`config.mk`:
```
export PLATFORM = ihp-sg13g2
export DESIGN_NAME = sparc_ctrl_pipe_flat
export DESIGN_NICKNAME = d
export VERILOG_FILES = /design/src/rtl/sparc_ctrl_pipe_if.sv /design/src/rtl/sparc_ctrl_pipe.sv /design/src/flat_wrapper.sv
export SDC_FILE = /design/constraint.sdc
export NUM_CORES = 1
export LEC_CHECK = 0
export ABC_AREA = 1
export BUFFER_PORTS_ARGS = -buffer_cell sg13g2_buf_2
export CORE_ASPECT_RATIO = 1.5
export CORE_UTILIZATION = 35
export CTS_BUF_LIST = sg13g2_buf_16
export CTS_CLUSTER_DIAMETER = 120
export CTS_CLUSTER_SIZE = 5
export DETAILED_ROUTE_END_ITERATION = 8
export PLACE_DENSITY = 0.71
export SYNTH_ARGS = -nofsm -noshare
export SYNTH_HDL_FRONTEND = slang
export SYNTH_SLANG_ARGS = --single-unit
```
`constraint.sdc`:
```
create_clock -name clk -period 1.7 [get_ports clk]
set_input_delay 0.17 -clock clk [delete_from_list [all_inputs] [get_ports clk]]
set_output_delay 0.17 -clock clk [all_outputs]
set_load 0.02 [all_outputs]
```
`src/rtl/sparc_ctrl_pipe_if.sv`:
```
// ID-stage instruction/hazard bus and the staged control outputs of sparc_ctrl_pipe.
// master = hazard/fetch side driving the instruction; slave = the control pipe.
interface sparc_ctrl_pipe_if #(
    parameter int ALU_OP_W = 4
);
    logic [31:0]         instr;
    logic                stall;
    logic                flush;
    logic                id_b_instr;
    logic                id_call_instr;
    logic                id_jmpl_instr;
    logic [ALU_OP_W-1:0] ex_alu_op;
    logic                ex_i13;
    logic                ex_alter_cc;
    logic                mem_ram_en;
    logic                mem_ram_rw;
    logic                mem_ram_se;
    logic [1:0]          mem_ram_size;
    logic                wb_rf_en;
    logic [1:0]          wb_pw_sel;

    modport master (
        output instr, stall, flush,
        input  id_b_instr, id_call_instr, id_jmpl_instr,
        input  ex_alu_op, ex_i13, ex_alter_cc,
        input  mem_ram_en, mem_ram_rw, mem_ram_se, mem_ram_size,
        input  wb_rf_en, wb_pw_sel
    );

    modport slave (
        input  instr, stall, flush,
        output id_b_instr, id_call_instr, id_jmpl_instr,
        output ex_alu_op, ex_i13, ex_alter_cc,
        output mem_ram_en, mem_ram_rw, mem_ram_se, mem_ram_size,
        output wb_rf_en, wb_pw_sel
    );
endinterface

```
`src/rtl/sparc_ctrl_pipe.sv`:
```
// SPARC ID-stage decoder feeding registered EX/MEM/WB control stages with stall/flush bubbles.
// Optional saturating bubble counter enabled by macro SPARC_CTRL_BUBBLE_CNT_EN.
module sparc_ctrl_pipe #(
    parameter int                  ALU_OP_W   = 4,
    parameter logic [ALU_OP_W-1:0] NOP_ALU_OP = ALU_OP_W'(4'b1101),
    parameter int                  PIPE_DEPTH = 3
) (
    input  logic             clk,
    input  logic             reset,
    sparc_ctrl_pipe_if.slave bus
`ifdef SPARC_CTRL_BUBBLE_CNT_EN
    ,
    output logic [15:0]      bubble_cnt
`endif
);

    typedef struct packed {
        logic [ALU_OP_W-1:0] alu_op;
        logic                i13;
        logic                alter_cc;
        logic                ram_en;
        logic                ram_rw;
        logic                ram_se;
        logic [1:0]          ram_size;
        logic                rf_en;
        logic [1:0]          pw_sel;
    } ctrl_t;

    localparam ctrl_t BUBBLE = '{
        alu_op:   NOP_ALU_OP,
        i13:      1'b0,
        alter_cc: 1'b0,
        ram_en:   1'b0,
        ram_rw:   1'b0,
        ram_se:   1'b0,
        ram_size: 2'b00,
        rf_en:    1'b0,
        pw_sel:   2'b01
    };

    logic [1:0] op;
    logic [2:0] op2;
    logic [5:0] op3;
    logic       alu_hit;
    logic [3:0] alu_code;
    ctrl_t      dec;
    ctrl_t      ex_d, ex_q;
    ctrl_t      mem_d, mem_s;
    ctrl_t      wb_d, wb_s;

    assign op  = bus.instr[31:30];
    assign op2 = bus.instr[24:22];
    assign op3 = bus.instr[24:19];

    assign bus.id_b_instr    = (op == 2'b00) && (op2 == 3'b010);
    assign bus.id_call_instr = (op == 2'b01);
    assign bus.id_jmpl_instr = (op == 2'b10) && (op3 == 6'b111000);

    // Arithmetic/logic group lives in op3[5]=0 (op3[4] is the cc bit); shifts in 10xxxx.
    always_comb begin
        alu_hit  = 1'b1;
        alu_code = 4'b0000;
        if (!op3[5]) begin
            case (op3[3:0])
                4'b0000: alu_code = 4'b0000;
                4'b0001: alu_code = 4'b0100;
                4'b0010: alu_code = 4'b0101;
                4'b0011: alu_code = 4'b0110;
                4'b0100: alu_code = 4'b0010;
                4'b0101: alu_code = 4'b1000;
                4'b0110: alu_code = 4'b1001;
                4'b0111: alu_code = 4'b0111;
                4'b1000: alu_code = 4'b0001;
                4'b1100: alu_code = 4'b0011;
                default: alu_hit  = 1'b0;
            endcase
        end else if (!op3[4]) begin
            case (op3[3:0])
                4'b0101: alu_code = 4'b1010;
                4'b0110: alu_code = 4'b1011;
                4'b0111: alu_code = 4'b1100;
                default: alu_hit  = 1'b0;
            endcase
        end else begin
            alu_hit = 1'b0;
        end
    end

    // Words the decoder does not recognise (incl. Bicc) leave the bubble defaults in place.
    always_comb begin
        dec = BUBBLE;
        case (op)
            2'b00: begin
                if (op2 == 3'b100) dec.rf_en = 1'b1;
            end
            2'b01: begin
                dec.rf_en  = 1'b1;
                dec.pw_sel = 2'b00;
            end
            2'b10: begin
                if (op3 == 6'b111000) begin
                    dec.alu_op = '0;
                    dec.i13    = bus.instr[13];
                    dec.rf_en  = 1'b1;
                    dec.pw_sel = 2'b00;
                end else if (alu_hit) begin
                    dec.alu_op   = ALU_OP_W'(alu_code);
                    dec.i13      = bus.instr[13];
                    dec.alter_cc = op3[4];
                    dec.rf_en    = 1'b1;
                end
            end
            default: begin
                // Memory ops: op3[2] separates stores (0001xx) from loads.
                dec.alu_op = '0;
                dec.i13    = bus.instr[13];
                dec.ram_en = 1'b1;
                dec.ram_rw = op3[2];
                dec.rf_en  = ~op3[2];
                dec.pw_sel = op3[2] ? 2'b01 : 2'b11;
                case (op3)
                    6'b000000, 6'b000100: dec.ram_size = 2'b10;
                    6'b000001, 6'b000101: dec.ram_size = 2'b00;
                    6'b000010, 6'b000110: dec.ram_size = 2'b01;
                    6'b000011, 6'b000111: dec.ram_size = 2'b11;
                    6'b001001: begin
                        dec.ram_size = 2'b00;
                        dec.ram_se   = 1'b1;
                    end
                    6'b001010: begin
                        dec.ram_size = 2'b01;
                        dec.ram_se   = 1'b1;
                    end
                    default: dec = BUBBLE;
                endcase
            end
        endcase
    end

    always_comb begin
        ex_d  = (bus.stall | bus.flush) ? BUBBLE : dec;
        mem_d = ex_q;
        wb_d  = mem_s;
    end

    always_ff @(posedge clk) begin
        if (reset) ex_q <= BUBBLE;
        else       ex_q <= ex_d;
    end

    generate
        if (PIPE_DEPTH >= 2) begin : g_mem_reg
            ctrl_t mem_q;
            always_ff @(posedge clk) begin
                if (reset) mem_q <= BUBBLE;
                else       mem_q <= mem_d;
            end
            assign mem_s = mem_q;
        end else begin : g_mem_wire
            assign mem_s = mem_d;
        end

        if (PIPE_DEPTH >= 3) begin : g_wb_reg
            ctrl_t wb_q;
            always_ff @(posedge clk) begin
                if (reset) wb_q <= BUBBLE;
                else       wb_q <= wb_d;
            end
            assign wb_s = wb_q;
        end else begin : g_wb_wire
            assign wb_s = wb_d;
        end
    endgenerate

    assign bus.ex_alu_op    = ex_q.alu_op;
    assign bus.ex_i13       = ex_q.i13;
    assign bus.ex_alter_cc  = ex_q.alter_cc;
    assign bus.mem_ram_en   = mem_s.ram_en;
    assign bus.mem_ram_rw   = mem_s.ram_rw;
    assign bus.mem_ram_se   = mem_s.ram_se;
    assign bus.mem_ram_size = mem_s.ram_size;
    assign bus.wb_rf_en     = wb_s.rf_en;
    assign bus.wb_pw_sel    = wb_s.pw_sel;

    logic unused_bits;
    assign unused_bits = ^{bus.instr[29:25], bus.instr[18:14], bus.instr[12:0],
                           wb_s.alu_op, wb_s.i13, wb_s.alter_cc, wb_s.ram_en,
                           wb_s.ram_rw, wb_s.ram_se, wb_s.ram_size};

`ifdef SPARC_CTRL_BUBBLE_CNT_EN
    logic [15:0] bubble_cnt_d, bubble_cnt_q;

    always_comb begin
        bubble_cnt_d = bubble_cnt_q;
        if ((bus.stall | bus.flush) && (bubble_cnt_q != 16'hFFFF))
            bubble_cnt_d = bubble_cnt_q + 16'd1;
    end

    always_ff @(posedge clk) begin
        if (reset) bubble_cnt_q <= 16'd0;
        else       bubble_cnt_q <= bubble_cnt_d;
    end

    assign bubble_cnt = bubble_cnt_q;
`endif

endmodule

```
`src/flat_wrapper.sv`:
```
// flat-port wrapper written by rule: the top's interface ports become plain ports
module sparc_ctrl_pipe_flat 
#(
    parameter int                  ALU_OP_W   = 4,
    parameter logic [ALU_OP_W-1:0] NOP_ALU_OP = ALU_OP_W'(4'b1101),
    parameter int                  PIPE_DEPTH = 3
)
  (clk, reset, bus_instr, bus_stall, bus_flush, bus_id_b_instr, bus_id_call_instr, bus_id_jmpl_instr, bus_ex_alu_op, bus_ex_i13, bus_ex_alter_cc, bus_mem_ram_en, bus_mem_ram_rw, bus_mem_ram_se, bus_mem_ram_size, bus_wb_rf_en, bus_wb_pw_sel);
  sparc_ctrl_pipe_if #(.ALU_OP_W(ALU_OP_W)) bus_i ();
  input  logic clk;
  input  logic reset;
  input wire logic [$bits(bus_i.instr)-1:0] bus_instr;
  input wire logic [$bits(bus_i.stall)-1:0] bus_stall;
  input wire logic [$bits(bus_i.flush)-1:0] bus_flush;
  output wire logic [$bits(bus_i.id_b_instr)-1:0] bus_id_b_instr;
  output wire logic [$bits(bus_i.id_call_instr)-1:0] bus_id_call_instr;
  output wire logic [$bits(bus_i.id_jmpl_instr)-1:0] bus_id_jmpl_instr;
  output wire logic [$bits(bus_i.ex_alu_op)-1:0] bus_ex_alu_op;
  output wire logic [$bits(bus_i.ex_i13)-1:0] bus_ex_i13;
  output wire logic [$bits(bus_i.ex_alter_cc)-1:0] bus_ex_alter_cc;
  output wire logic [$bits(bus_i.mem_ram_en)-1:0] bus_mem_ram_en;
  output wire logic [$bits(bus_i.mem_ram_rw)-1:0] bus_mem_ram_rw;
  output wire logic [$bits(bus_i.mem_ram_se)-1:0] bus_mem_ram_se;
  output wire logic [$bits(bus_i.mem_ram_size)-1:0] bus_mem_ram_size;
  output wire logic [$bits(bus_i.wb_rf_en)-1:0] bus_wb_rf_en;
  output wire logic [$bits(bus_i.wb_pw_sel)-1:0] bus_wb_pw_sel;
  assign bus_i.instr = bus_instr;
  assign bus_i.stall = bus_stall;
  assign bus_i.flush = bus_flush;
  assign bus_id_b_instr = bus_i.id_b_instr;
  assign bus_id_call_instr = bus_i.id_call_instr;
  assign bus_id_jmpl_instr = bus_i.id_jmpl_instr;
  assign bus_ex_alu_op = bus_i.ex_alu_op;
  assign bus_ex_i13 = bus_i.ex_i13;
  assign bus_ex_alter_cc = bus_i.ex_alter_cc;
  assign bus_mem_ram_en = bus_i.mem_ram_en;
  assign bus_mem_ram_rw = bus_i.mem_ram_rw;
  assign bus_mem_ram_se = bus_i.mem_ram_se;
  assign bus_mem_ram_size = bus_i.mem_ram_size;
  assign bus_wb_rf_en = bus_i.wb_rf_en;
  assign bus_wb_pw_sel = bus_i.wb_pw_sel;
  sparc_ctrl_pipe #(.ALU_OP_W(ALU_OP_W), .NOP_ALU_OP(NOP_ALU_OP), .PIPE_DEPTH(PIPE_DEPTH)) u_core (.clk(clk), .reset(reset), .bus(bus_i));
endmodule
```
# Word-level counts from Yosys, hierarchy flattened
# Cells that the tools add are included.
[classes]
mux = 23
n_reduce_logical = 16
n_eq_ne = 23
bitwise = 3
[op_table]
columns = ["operator", "count"]
rows = [
  ["4-bit one-hot mux with 9 select lines", 1],
  ["6-bit by 3-bit equality test with 1-bit output, second input constant", 4],
  ["10-bit OR reduction", 2],
  ["4-bit by 3-bit equality test with 1-bit output, second input constant", 4],
  ["6-bit by 2-bit equality test with 1-bit output, second input constant", 2],
  ["6-bit by 4-bit equality test with 1-bit output, second input constant", 2],
  ["2-bit one-hot mux with 3 select lines", 2],
  ["4-bit one-hot mux with 3 select lines", 1],
  ["6-bit one-hot mux with 2 select lines", 1],
  ["1-bit two-way mux", 10],
  ["2-bit OR reduction", 5],
  ["4-bit by 2-bit equality test with 1-bit output, second input constant", 2],
  ["4-bit equality test, second input constant", 2],
  ["4-bit two-way mux", 2],
  ["8-bit two-way mux", 1],
  ["6-bit by 1-bit equality test with 1-bit output, second input constant", 1],
  ["6-bit equality test, second input constant", 1],
  ["6-bit zero test", 1],
  ["6-bit two-way mux", 1],
  ["3-bit OR reduction", 2],
  ["6-bit OR reduction", 1],
  ["5-bit two-way mux", 1],
  ["5-bit OR reduction", 1],
  ["4-bit by 1-bit equality test with 1-bit output, second input constant", 1],
  ["other kinds (12)", 14],
]
[word_totals]
input_bits = 36
reg_bits = 25

# Longest topological paths before layout
# Gate-level depths: netlist (run 1).
[logic_depth]
word_depth = 8
ltp_mapped = 9
depth_no_buf = 9

# Worst setup path before layout (run 1)
# Ideal clock, no wire load.
[synth_timing]
kind = "input port to output port"
start = "input port bus_instr[20]"
end = "output port bus_id_jmpl_instr"
stages = 5
t_required_ns = 1.530
path_slack_ns = 0.953
arrival_time_ns = 0.577
n_path_buf = 0
cell_sequence = "nor2_2 > inv_2 > nor3_2 > nand2_1 > inv_1"
[synth_between]
elab_chain_len = 2
[synth_lines]
columns = ["element", "line", "text"]
rows = [
  ["start, declared", "flat_wrapper.sv:12", "input wire logic [$bits(bus_i.instr)-1:0] bus_instr;"],
  ["6-bit equality test", "sparc_ctrl_pipe.sv:57", "assign bus.id_jmpl_instr = (op == 2'b10) && (op3 == 6'b111000);"],
  ["1-bit logical AND", "sparc_ctrl_pipe.sv:57", ""],
  ["end, declared", "flat_wrapper.sv:17", "output wire logic [$bits(bus_i.id_jmpl_instr)-1:0] bus_id_jmpl_instr;"],
]
# Every way passes these cells.

# Worst setup path in the final report (run 1)
# Ends and elaborated chain as after synthesis.

==> summary.md, run 1 <==
| Metric | Value |
|---|---|
| GRT Total Usage | under 10% |
| Setup TNS Final | 0 ps |
| Final slew viol count | 0 |
| Share of cells above drive strength 1 | between 30% and 40% |
| Max-fanout violation count | 0 |
| Number of buffers created by CTS | 5 |
| Vias/cell | about 4.6 |
| Critical Path Max Stage Delay | ~120 ps |
| Warning count from the yosys run | 1 |
| Final setup viols | 0 |
| Vias post-DR | 882 |
| Fin util | 46.7% |
| Unrepaired setup endpoints after global routing | false |
| CP Data Arrival Time | approximately 800 ps |
| Yosys reg bits | 25 |
| Tap cells | 0 |
| Die area | roughly 0.013 sq mm |
| Primary FF master, synth | dfrbpq_1 |
| Peak Freq | slightly above 1000 MHz |
| Die Y | between 100 and 150 um |
| Vias in the first global route | between 900 and 1000 |
| Port bufs | 29 |
| Routed wire length | ~3300 um |
| Core Region | ~0.0061 sq mm |
| Critical Path RT | roughly 1500 ps |
| Top cell type's share of synthesized area | 55.6% |
| Area of the mapped netlist | 0.00220 sq mm |
| Fin nets | ~230 |
| Placed cell area | 0.00260 sq mm |
| First-pass GRT wire length | ~5300 um |
| Critical-path cell list | buf_2, nor2_2, inv_2, nor3_2, nand2_1, inv_1, buf_2 |
| Post-CTS Setup Inserts | 0 |
| Hold Vio Cnt, Final | 0 |
| Placer Congestion | 0.492 |
| Delay-heaviest family, CP | simple AND/OR/NAND/NOR gates |
| # IOs | 53 |
| Avg WL per Cell | 16.9 um |
| Antenna violations before repair | 0 |
| Power Total | 0.00146 W |
| Pwr Density | 515 mW/mm^2 |
| Syn avg cell area | around 16 sq um |
| Worst vdd ir | between 1000 and 1500 uV |
| Uppermost layer routed | Metal4 |
| CTS Sinks | 25 |
| Max Cap Violations | 0 |
| Hold_buf cts | 0 |
| Clock buffer depth | 2 |
| Clock Root Buffer | buf_16 |
| Die width | approximately 100 um |
| ANT cells | 0 |
| Slew @ Worst Pin | 182 ps |
| Post-route clock skew | about 0.8 ps |
| Final WS setup | 730 ps |
| Largest net degree at the start of global routing | 9 |
| Final antenna-violating net count | 0 |
| Fillers | just under 400 |
| Placement Setup Slack | 723 ps |
| Metal4 WL | about 39 um |
| Yosys cell types | 21 |
| Most used cell, CP | buf_2 |
| Iter 0 DRT Violations | 36 |
| Commonest non-fill, non-tap cell in the layout | buf_2 |
| H-tree levels | 2 |
| Grt ovf | 0 |
| CP Capture Type | output port |
| Initial Util | between 30% and 40% |
| Final non-filler cell area | around 0.0028 sq mm |
| Most frequent cells in the layout | buf_2, dfrbpq_1, tiehi, nand2_1 |
| CP bufs+invs | 4 |
| Synthesized instance count | around 140 |
| Worst hold path type | input pin to flip-flop |
| Metal3 routed WL | between 1000 and 1500 um |
| Status | finished clean |
| Layout area overhead | 28.9% |
| Crit-path slowest cell | nand2_1 |
| CTS clk-pin slew, worst paths | ~20 ps |
| Leak | between 200 and 250 nW |
| Register area share after synthesis | between 50% and 60% |
| CTS resizes | 0 |
| CP Launch Type | input pin |
| Slew HR | around 93% |
| Synth top area cells | dfrbpq_1, nand2_1, nor2_1 |
| Metal2 wire length | between 1500 and 2000 um |
| Dpl hpwl | approximately 2700 um |
| Tcrit/Tclk final | between 50% and 60% |
| TritonCTS clock tree | done |
| Worst skew pair latency | around 130 ps |
| # DRC | 0 |
| Leading area contributor after synthesis | dfrbpq_1 |
| Max FO, Critical Path | 4 |
| Kind of critical path | input pin to output port |
| DRT Pass-1 Iters | 4 |
| Row cnt | 25 |
| Final Critical Period | about 970 ps |
-- state kept, by name, summed over array words and instances (netlist names) --
name	count
u_core.bus.mem_ram_se	1
u_core.bus.ex_i13	1
u_core.bus.wb_rf_en	1
u_core.bus.ex_alter_cc	1
u_core.ex_q	8
u_core.g_mem_reg.mem_q	3
u_core.bus.mem_ram_size	2
u_core.bus.ex_alu_op	4
u_core.bus.wb_pw_sel	2
u_core.bus.mem_ram_en	1
u_core.bus.mem_ram_rw	1
-- stage by stage --
| step | cells | hold slack [ps] |
|---|---|---|
| floorplan | 162 | 226 |
| global placement | 185 | 248 |
| detailed placement | 185 | 248 |
| CTS | 193 | 179 |
| global route | 193 | 178 |
| finish | 193 | 183 |
-- worst paths after layout --
path | depth (start not counted) | slack (ps) | end | startpoint
max | 7 | 730 | bus_id_jmpl_instr | bus_instr[20]
min | 2 | 180 | u_core.bus.wb_rf_en | reset
max reg2reg | 1 | 1320 | u_core.bus.wb_rf_en | u_core.g_mem_reg.mem_q[2]
min reg2reg | 1 | 250 | u_core.bus.mem_ram_se | u_core.ex_q[5]
-- metal layers --
metal	global-route usage (%)	up-vias
Metal5	0	-
Metal4	0	0
Metal3	5.42	6
Metal2	10.1	350
Metal1	-	526
-- synthesized netlist by cell type, types with 3 or more instances --
master    count
nor3_1        5
nor3_2        4
buf_1         7
nor2_1       13
inv_1        10
nand2_2       7
nor2b_1       9
inv_2         4
nor2_2        8
a21oi_1       3
o21ai_1       3
nand2b_1      6
dfrbpq_1     25
nand2_1      24
-- area by class of cell --
| class | count | area, sq um | share of cell area (%) |
|---|---|---|---|
| clock buffer | 5 | 227 | 7.99 |
| timing repair buffer | 30 | 270 | 9.52 |
| tie | 25 | 181 | 6.39 |
| sequential | 25 | 1220 | 43.1 |
| clock inverter | 3 | 16.3 | 0.575 |
| inverter | 17 | 123 | 4.35 |
| multi-input combinational | 88 | 797 | 28.1 |
-- logic make-up (layout without fill, tap and decap cells) --
| kind of cell | Yosys count | in the layout | share of synthesized area (%) |
|---|---|---|---|
| AOI/OAI and AO/OA | 8 | 8 | 3.46 |
| buffers and inverters | 24 | 55 | 7.91 |
| DFF | 25 | 25 | 55.6 |
| other | 1 | 25 | 0.330 |
| and+or+nand+nor | 80 | 80 | 32.7 |
-- where the power goes --
| part | switching [W] | internal (W) |
|---|---|---|
| Sequential | 0.000000532 | 0.000784 |
| Clock | 0.000167 | 0.000433 |
| Combinational | 0.0000519 | 0.0000267 |
Power figures use the tool's default switching activity.
==> inputs of run 2 (changes only) <==
==> constraint.sdc (replaced) <==
create_clock -name clk -period 0.9 [get_ports clk]
set_input_delay 0.09 -clock clk [delete_from_list [all_inputs] [get_ports clk]]
set_output_delay 0.09 -clock clk [all_outputs]
set_load 0.02 [all_outputs]
==> run 2 against run 1 <==
Compared with the run above: sequential cell count stayed put; cell count rose by 1.6%; worst setup slack got worse by 650 ps; register-to-register slack worse by 810 ps; design area rose by 0.77%; routed wire length down 2.3%; via count rose by 3.9%; critical path type unchanged; sequential share of layout area shrank 0.33 points; critical endpoint unchanged; global-route usage shrank 0.13 points; sequential power up 89%.
==> summary.md, run 2 (synthesis gave the netlist of run 1 again) <==
| Metric | Value |
|---|---|
| Status | finished clean (unchanged) |
| Slew @ Worst Pin | 144 ps (was 182 ps) |
| Peak Freq | roughly 1200 MHz |
| Worst skew pair latency | 130 ps (about the same) |
| Final Critical Period | between 800 and 900 ps |
| WHS Endpoint | u_core.bus.wb_rf_en (unchanged) |
| Number of buffers created by CTS | 5 (unchanged) |
| Leak | 214 nW (was 215 nW) |
| Die area | 0.0132 sq mm (unchanged) |
| Port bufs | 29 (unchanged) |
| DRT Pass-1 Iters | 4 (unchanged) |
| Tap cells | 0 (unchanged) |
| CTS resizes | 0 (unchanged) |
| Kind of critical path | input pin to output port (unchanged) |
| Switch share | 14.8% (was 15.0%) |
| Clock Root Buffer | buf_16 (unchanged) |
| Fin util | 47.1% (was 46.7%) |
| Combinational power share | 5.5% (was 5.4%) |
| Placer Congestion | 0.492 (about the same) |
| GRT Total Usage | 3.64% (was 3.77%) |
| Hold path cells | 2 (unchanged) |
| Metal2 wire length | 1870 um (was 1950 um) |
| Switching power total | 0.000407 W (was 0.000219 W) |
| H-tree levels | 2 (unchanged) |
| Max Cap Violations | 0 (unchanged) |
| Post-route clock skew | 1.33 ps (was 0.800 ps) |
| Vias/cell | 4.67 (was 4.57) |
| Worst reg2reg path startpoint | u_core.ex_q[1] (was u_core.g_mem_reg.mem_q[2]) |
| Commonest non-fill, non-tap cell in the layout | buf_2 (unchanged) |
| ANT cells | 0 (unchanged) |
| Hold Vio Cnt, Final | 0 (unchanged) |
| Avg WL per Cell | 16.3 um (was 16.9 um) |
| Worst vdd ir | 1690 uV (was 1090 uV) |
| Metal3 routed WL | 1300 um (was 1280 um) |
| Sequential Power Share | 53.7% (was 53.6%) |
| Critical Path Max Stage Delay | 120 ps (about the same) |
| Final antenna-violating net count | 0 (unchanged) |
| Hold_buf cts | 0 (unchanged) |
| First-pass GRT wire length | 5160 um (was 5280 um) |
| Unrepaired setup endpoints after global routing | false (unchanged) |
| # DRC | 0 (unchanged) |
| Final std cells w/o fill | 196 (was 193) |
| Max-fanout violation count | 0 (unchanged) |
| Top reg by flops | u_core.ex_q (unchanged) |
| Most used cell, CP | buf_2 (unchanged) |
| Final setup viols | 0 (unchanged) |
| Antenna violations before repair | 0 (unchanged) |
| # IOs | 53 (unchanged) |
| Slew HR | 94.3% (was 92.7%) |
| Layout area overhead | 29.9% (was 28.9%) |
| Fillers | 378 (was 385) |
| Grt ovf | 0 (unchanged) |
| CTS clk-pin slew, worst paths | 20 ps (about the same) |
| CP Launch Type | input pin (unchanged) |
| HP Start | reset (unchanged) |
| CP Data Arrival Time | 730 ps (was 800 ps) |
| Max FO, Critical Path | 4 (unchanged) |
| Vias in the first global route | 936 (was 931) |
| CTS Sinks | 25 (unchanged) |
| Most frequent cells in the layout | buf_2, dfrbpq_1, tiehi, nand2_1 (unchanged) |
| Die Y | 132 um (unchanged) |
| Share of cells above drive strength 1 | 31.1% (was 31.6%) |
| Die width | 99.8 um (unchanged) |
| Tcrit/Tclk final | 90.7% |
| Worst R2R Setup Slack | 510 ps (was 1320 ps) |
| Pwr Density | 965 mW/mm^2 (was 515 mW/mm^2) |
| Routed wire length | 3190 um (was 3270 um) |
| Setup TNS Final | 0 ps (unchanged) |
| Clock Power Share | 40.8% (was 41.0%) |
| Worst hold path type | input pin to flip-flop (unchanged) |
| Max reg flops | 8 (unchanged) |
| Post-CTS Setup Inserts | 0 (unchanged) |
| CP Capture Type | output port (unchanged) |
| Largest net degree at the start of global routing | 9 (unchanged) |
| Vias post-DR | 916 (was 882) |
| Crit-path slowest cell | nand2_1 (unchanged) |
| Row cnt | 25 (unchanged) |
| Critical Path RT | 810 ps (was 1530 ps) |
| Pint | 0.00235 W (was 0.00124 W) |
| Dpl hpwl | 2650 um (was 2720 um) |
| Dpl cells | 188 (was 185) |
| Core Region | 0.00608 sq mm (unchanged) |
| Clock buffer depth | 2 (unchanged) |
| Iter 0 DRT Violations | 13 (was 36) |
| Worst r2r dst | u_core.g_mem_reg.mem_q[1] (was u_core.bus.wb_rf_en) |
| Critical-path cell list | buf_2, nor2_2, inv_2, nor3_2, nand2_1, inv_1, buf_2 (unchanged) |
| Final slew viol count | 0 (unchanged) |
| Worst-case reg-to-reg path depth | 1 (unchanged) |
| Fin nets | 231 (was 228) |
| TritonCTS clock tree | done (unchanged) |
| Initial Util | 36.2% (unchanged) |
| Metal4 WL | 17 um (was 39 um) |
| Min Hold Slack | 103 ps (was 183 ps) |
==> run 2: changes by cell type in the layout (fill, tap and decap cells not counted), sizes merged <==
| cell | delta |
|---|---|
| buf | +3 |
==> run 2: worst max-delay path, delay by kind of cell <==
| family | cells | cell delay, ps |
|---|---|---|
| and+or+nand+nor | 3 | 340 |
| buffers and inverters | 4 | 300 |
==> run 2: layout make-up <==
class | count | area (sq um) | area share (%)
clock buffer | 5 | 227 | 7.93
clock inverter | 3 | 16.3 | 0.571
inverter | 17 | 123 | 4.31
multi-input combinational | 88 | 797 | 27.8
sequential | 25 | 1220 | 42.8
tie | 25 | 181 | 6.34
timing repair buffer | 33 | 292 | 10.2
==> run 2: worst max path at each step <==
stage / from / to / slack (ps) / cells after the start
floorplan: bus_instr[20] / u_core.bus.ex_i13 / 240 / 7
global placement: bus_instr[20] / u_core.bus.ex_i13 / 40 / 8
detailed placement: bus_instr[20] / u_core.bus.ex_i13 / 40 / 8
CTS: bus_instr[20] / bus_id_jmpl_instr / 90 / 7
global route: bus_instr[20] / bus_id_jmpl_instr / 30 / 7
finish: bus_instr[20] / bus_id_jmpl_instr / 80 / 7
==> run 2: power groups by stage <==
stage               registers (W)  logic (W)  clock network, W
floorplan                 0.00149  0.0000945                 0
global placement          0.00149   0.000149                 0
detailed placement        0.00149   0.000150                 0
CTS                       0.00148   0.000150           0.00114
global route              0.00148   0.000171           0.00119
finish                    0.00148   0.000151           0.00113
==> run 2: per-layer routing <==
metal | part of all wire (%) | track usage [%]
Metal5 | 0 | 0
Metal4 | 0.53 | 0
Metal3 | 41 | 5.36
Metal2 | 59 | 9.61
==> run 2: stage by stage <==
stage	setup WS [ps]	area [sq um]	power, W
detailed placement	40.4	2620	0.00164
finish	83.4	2860	0.00276
global route	29.5	2860	0.00284
CTS	86.3	2860	0.00278
floorplan	242	2380	0.00159
global placement	40.2	2620	0.00164
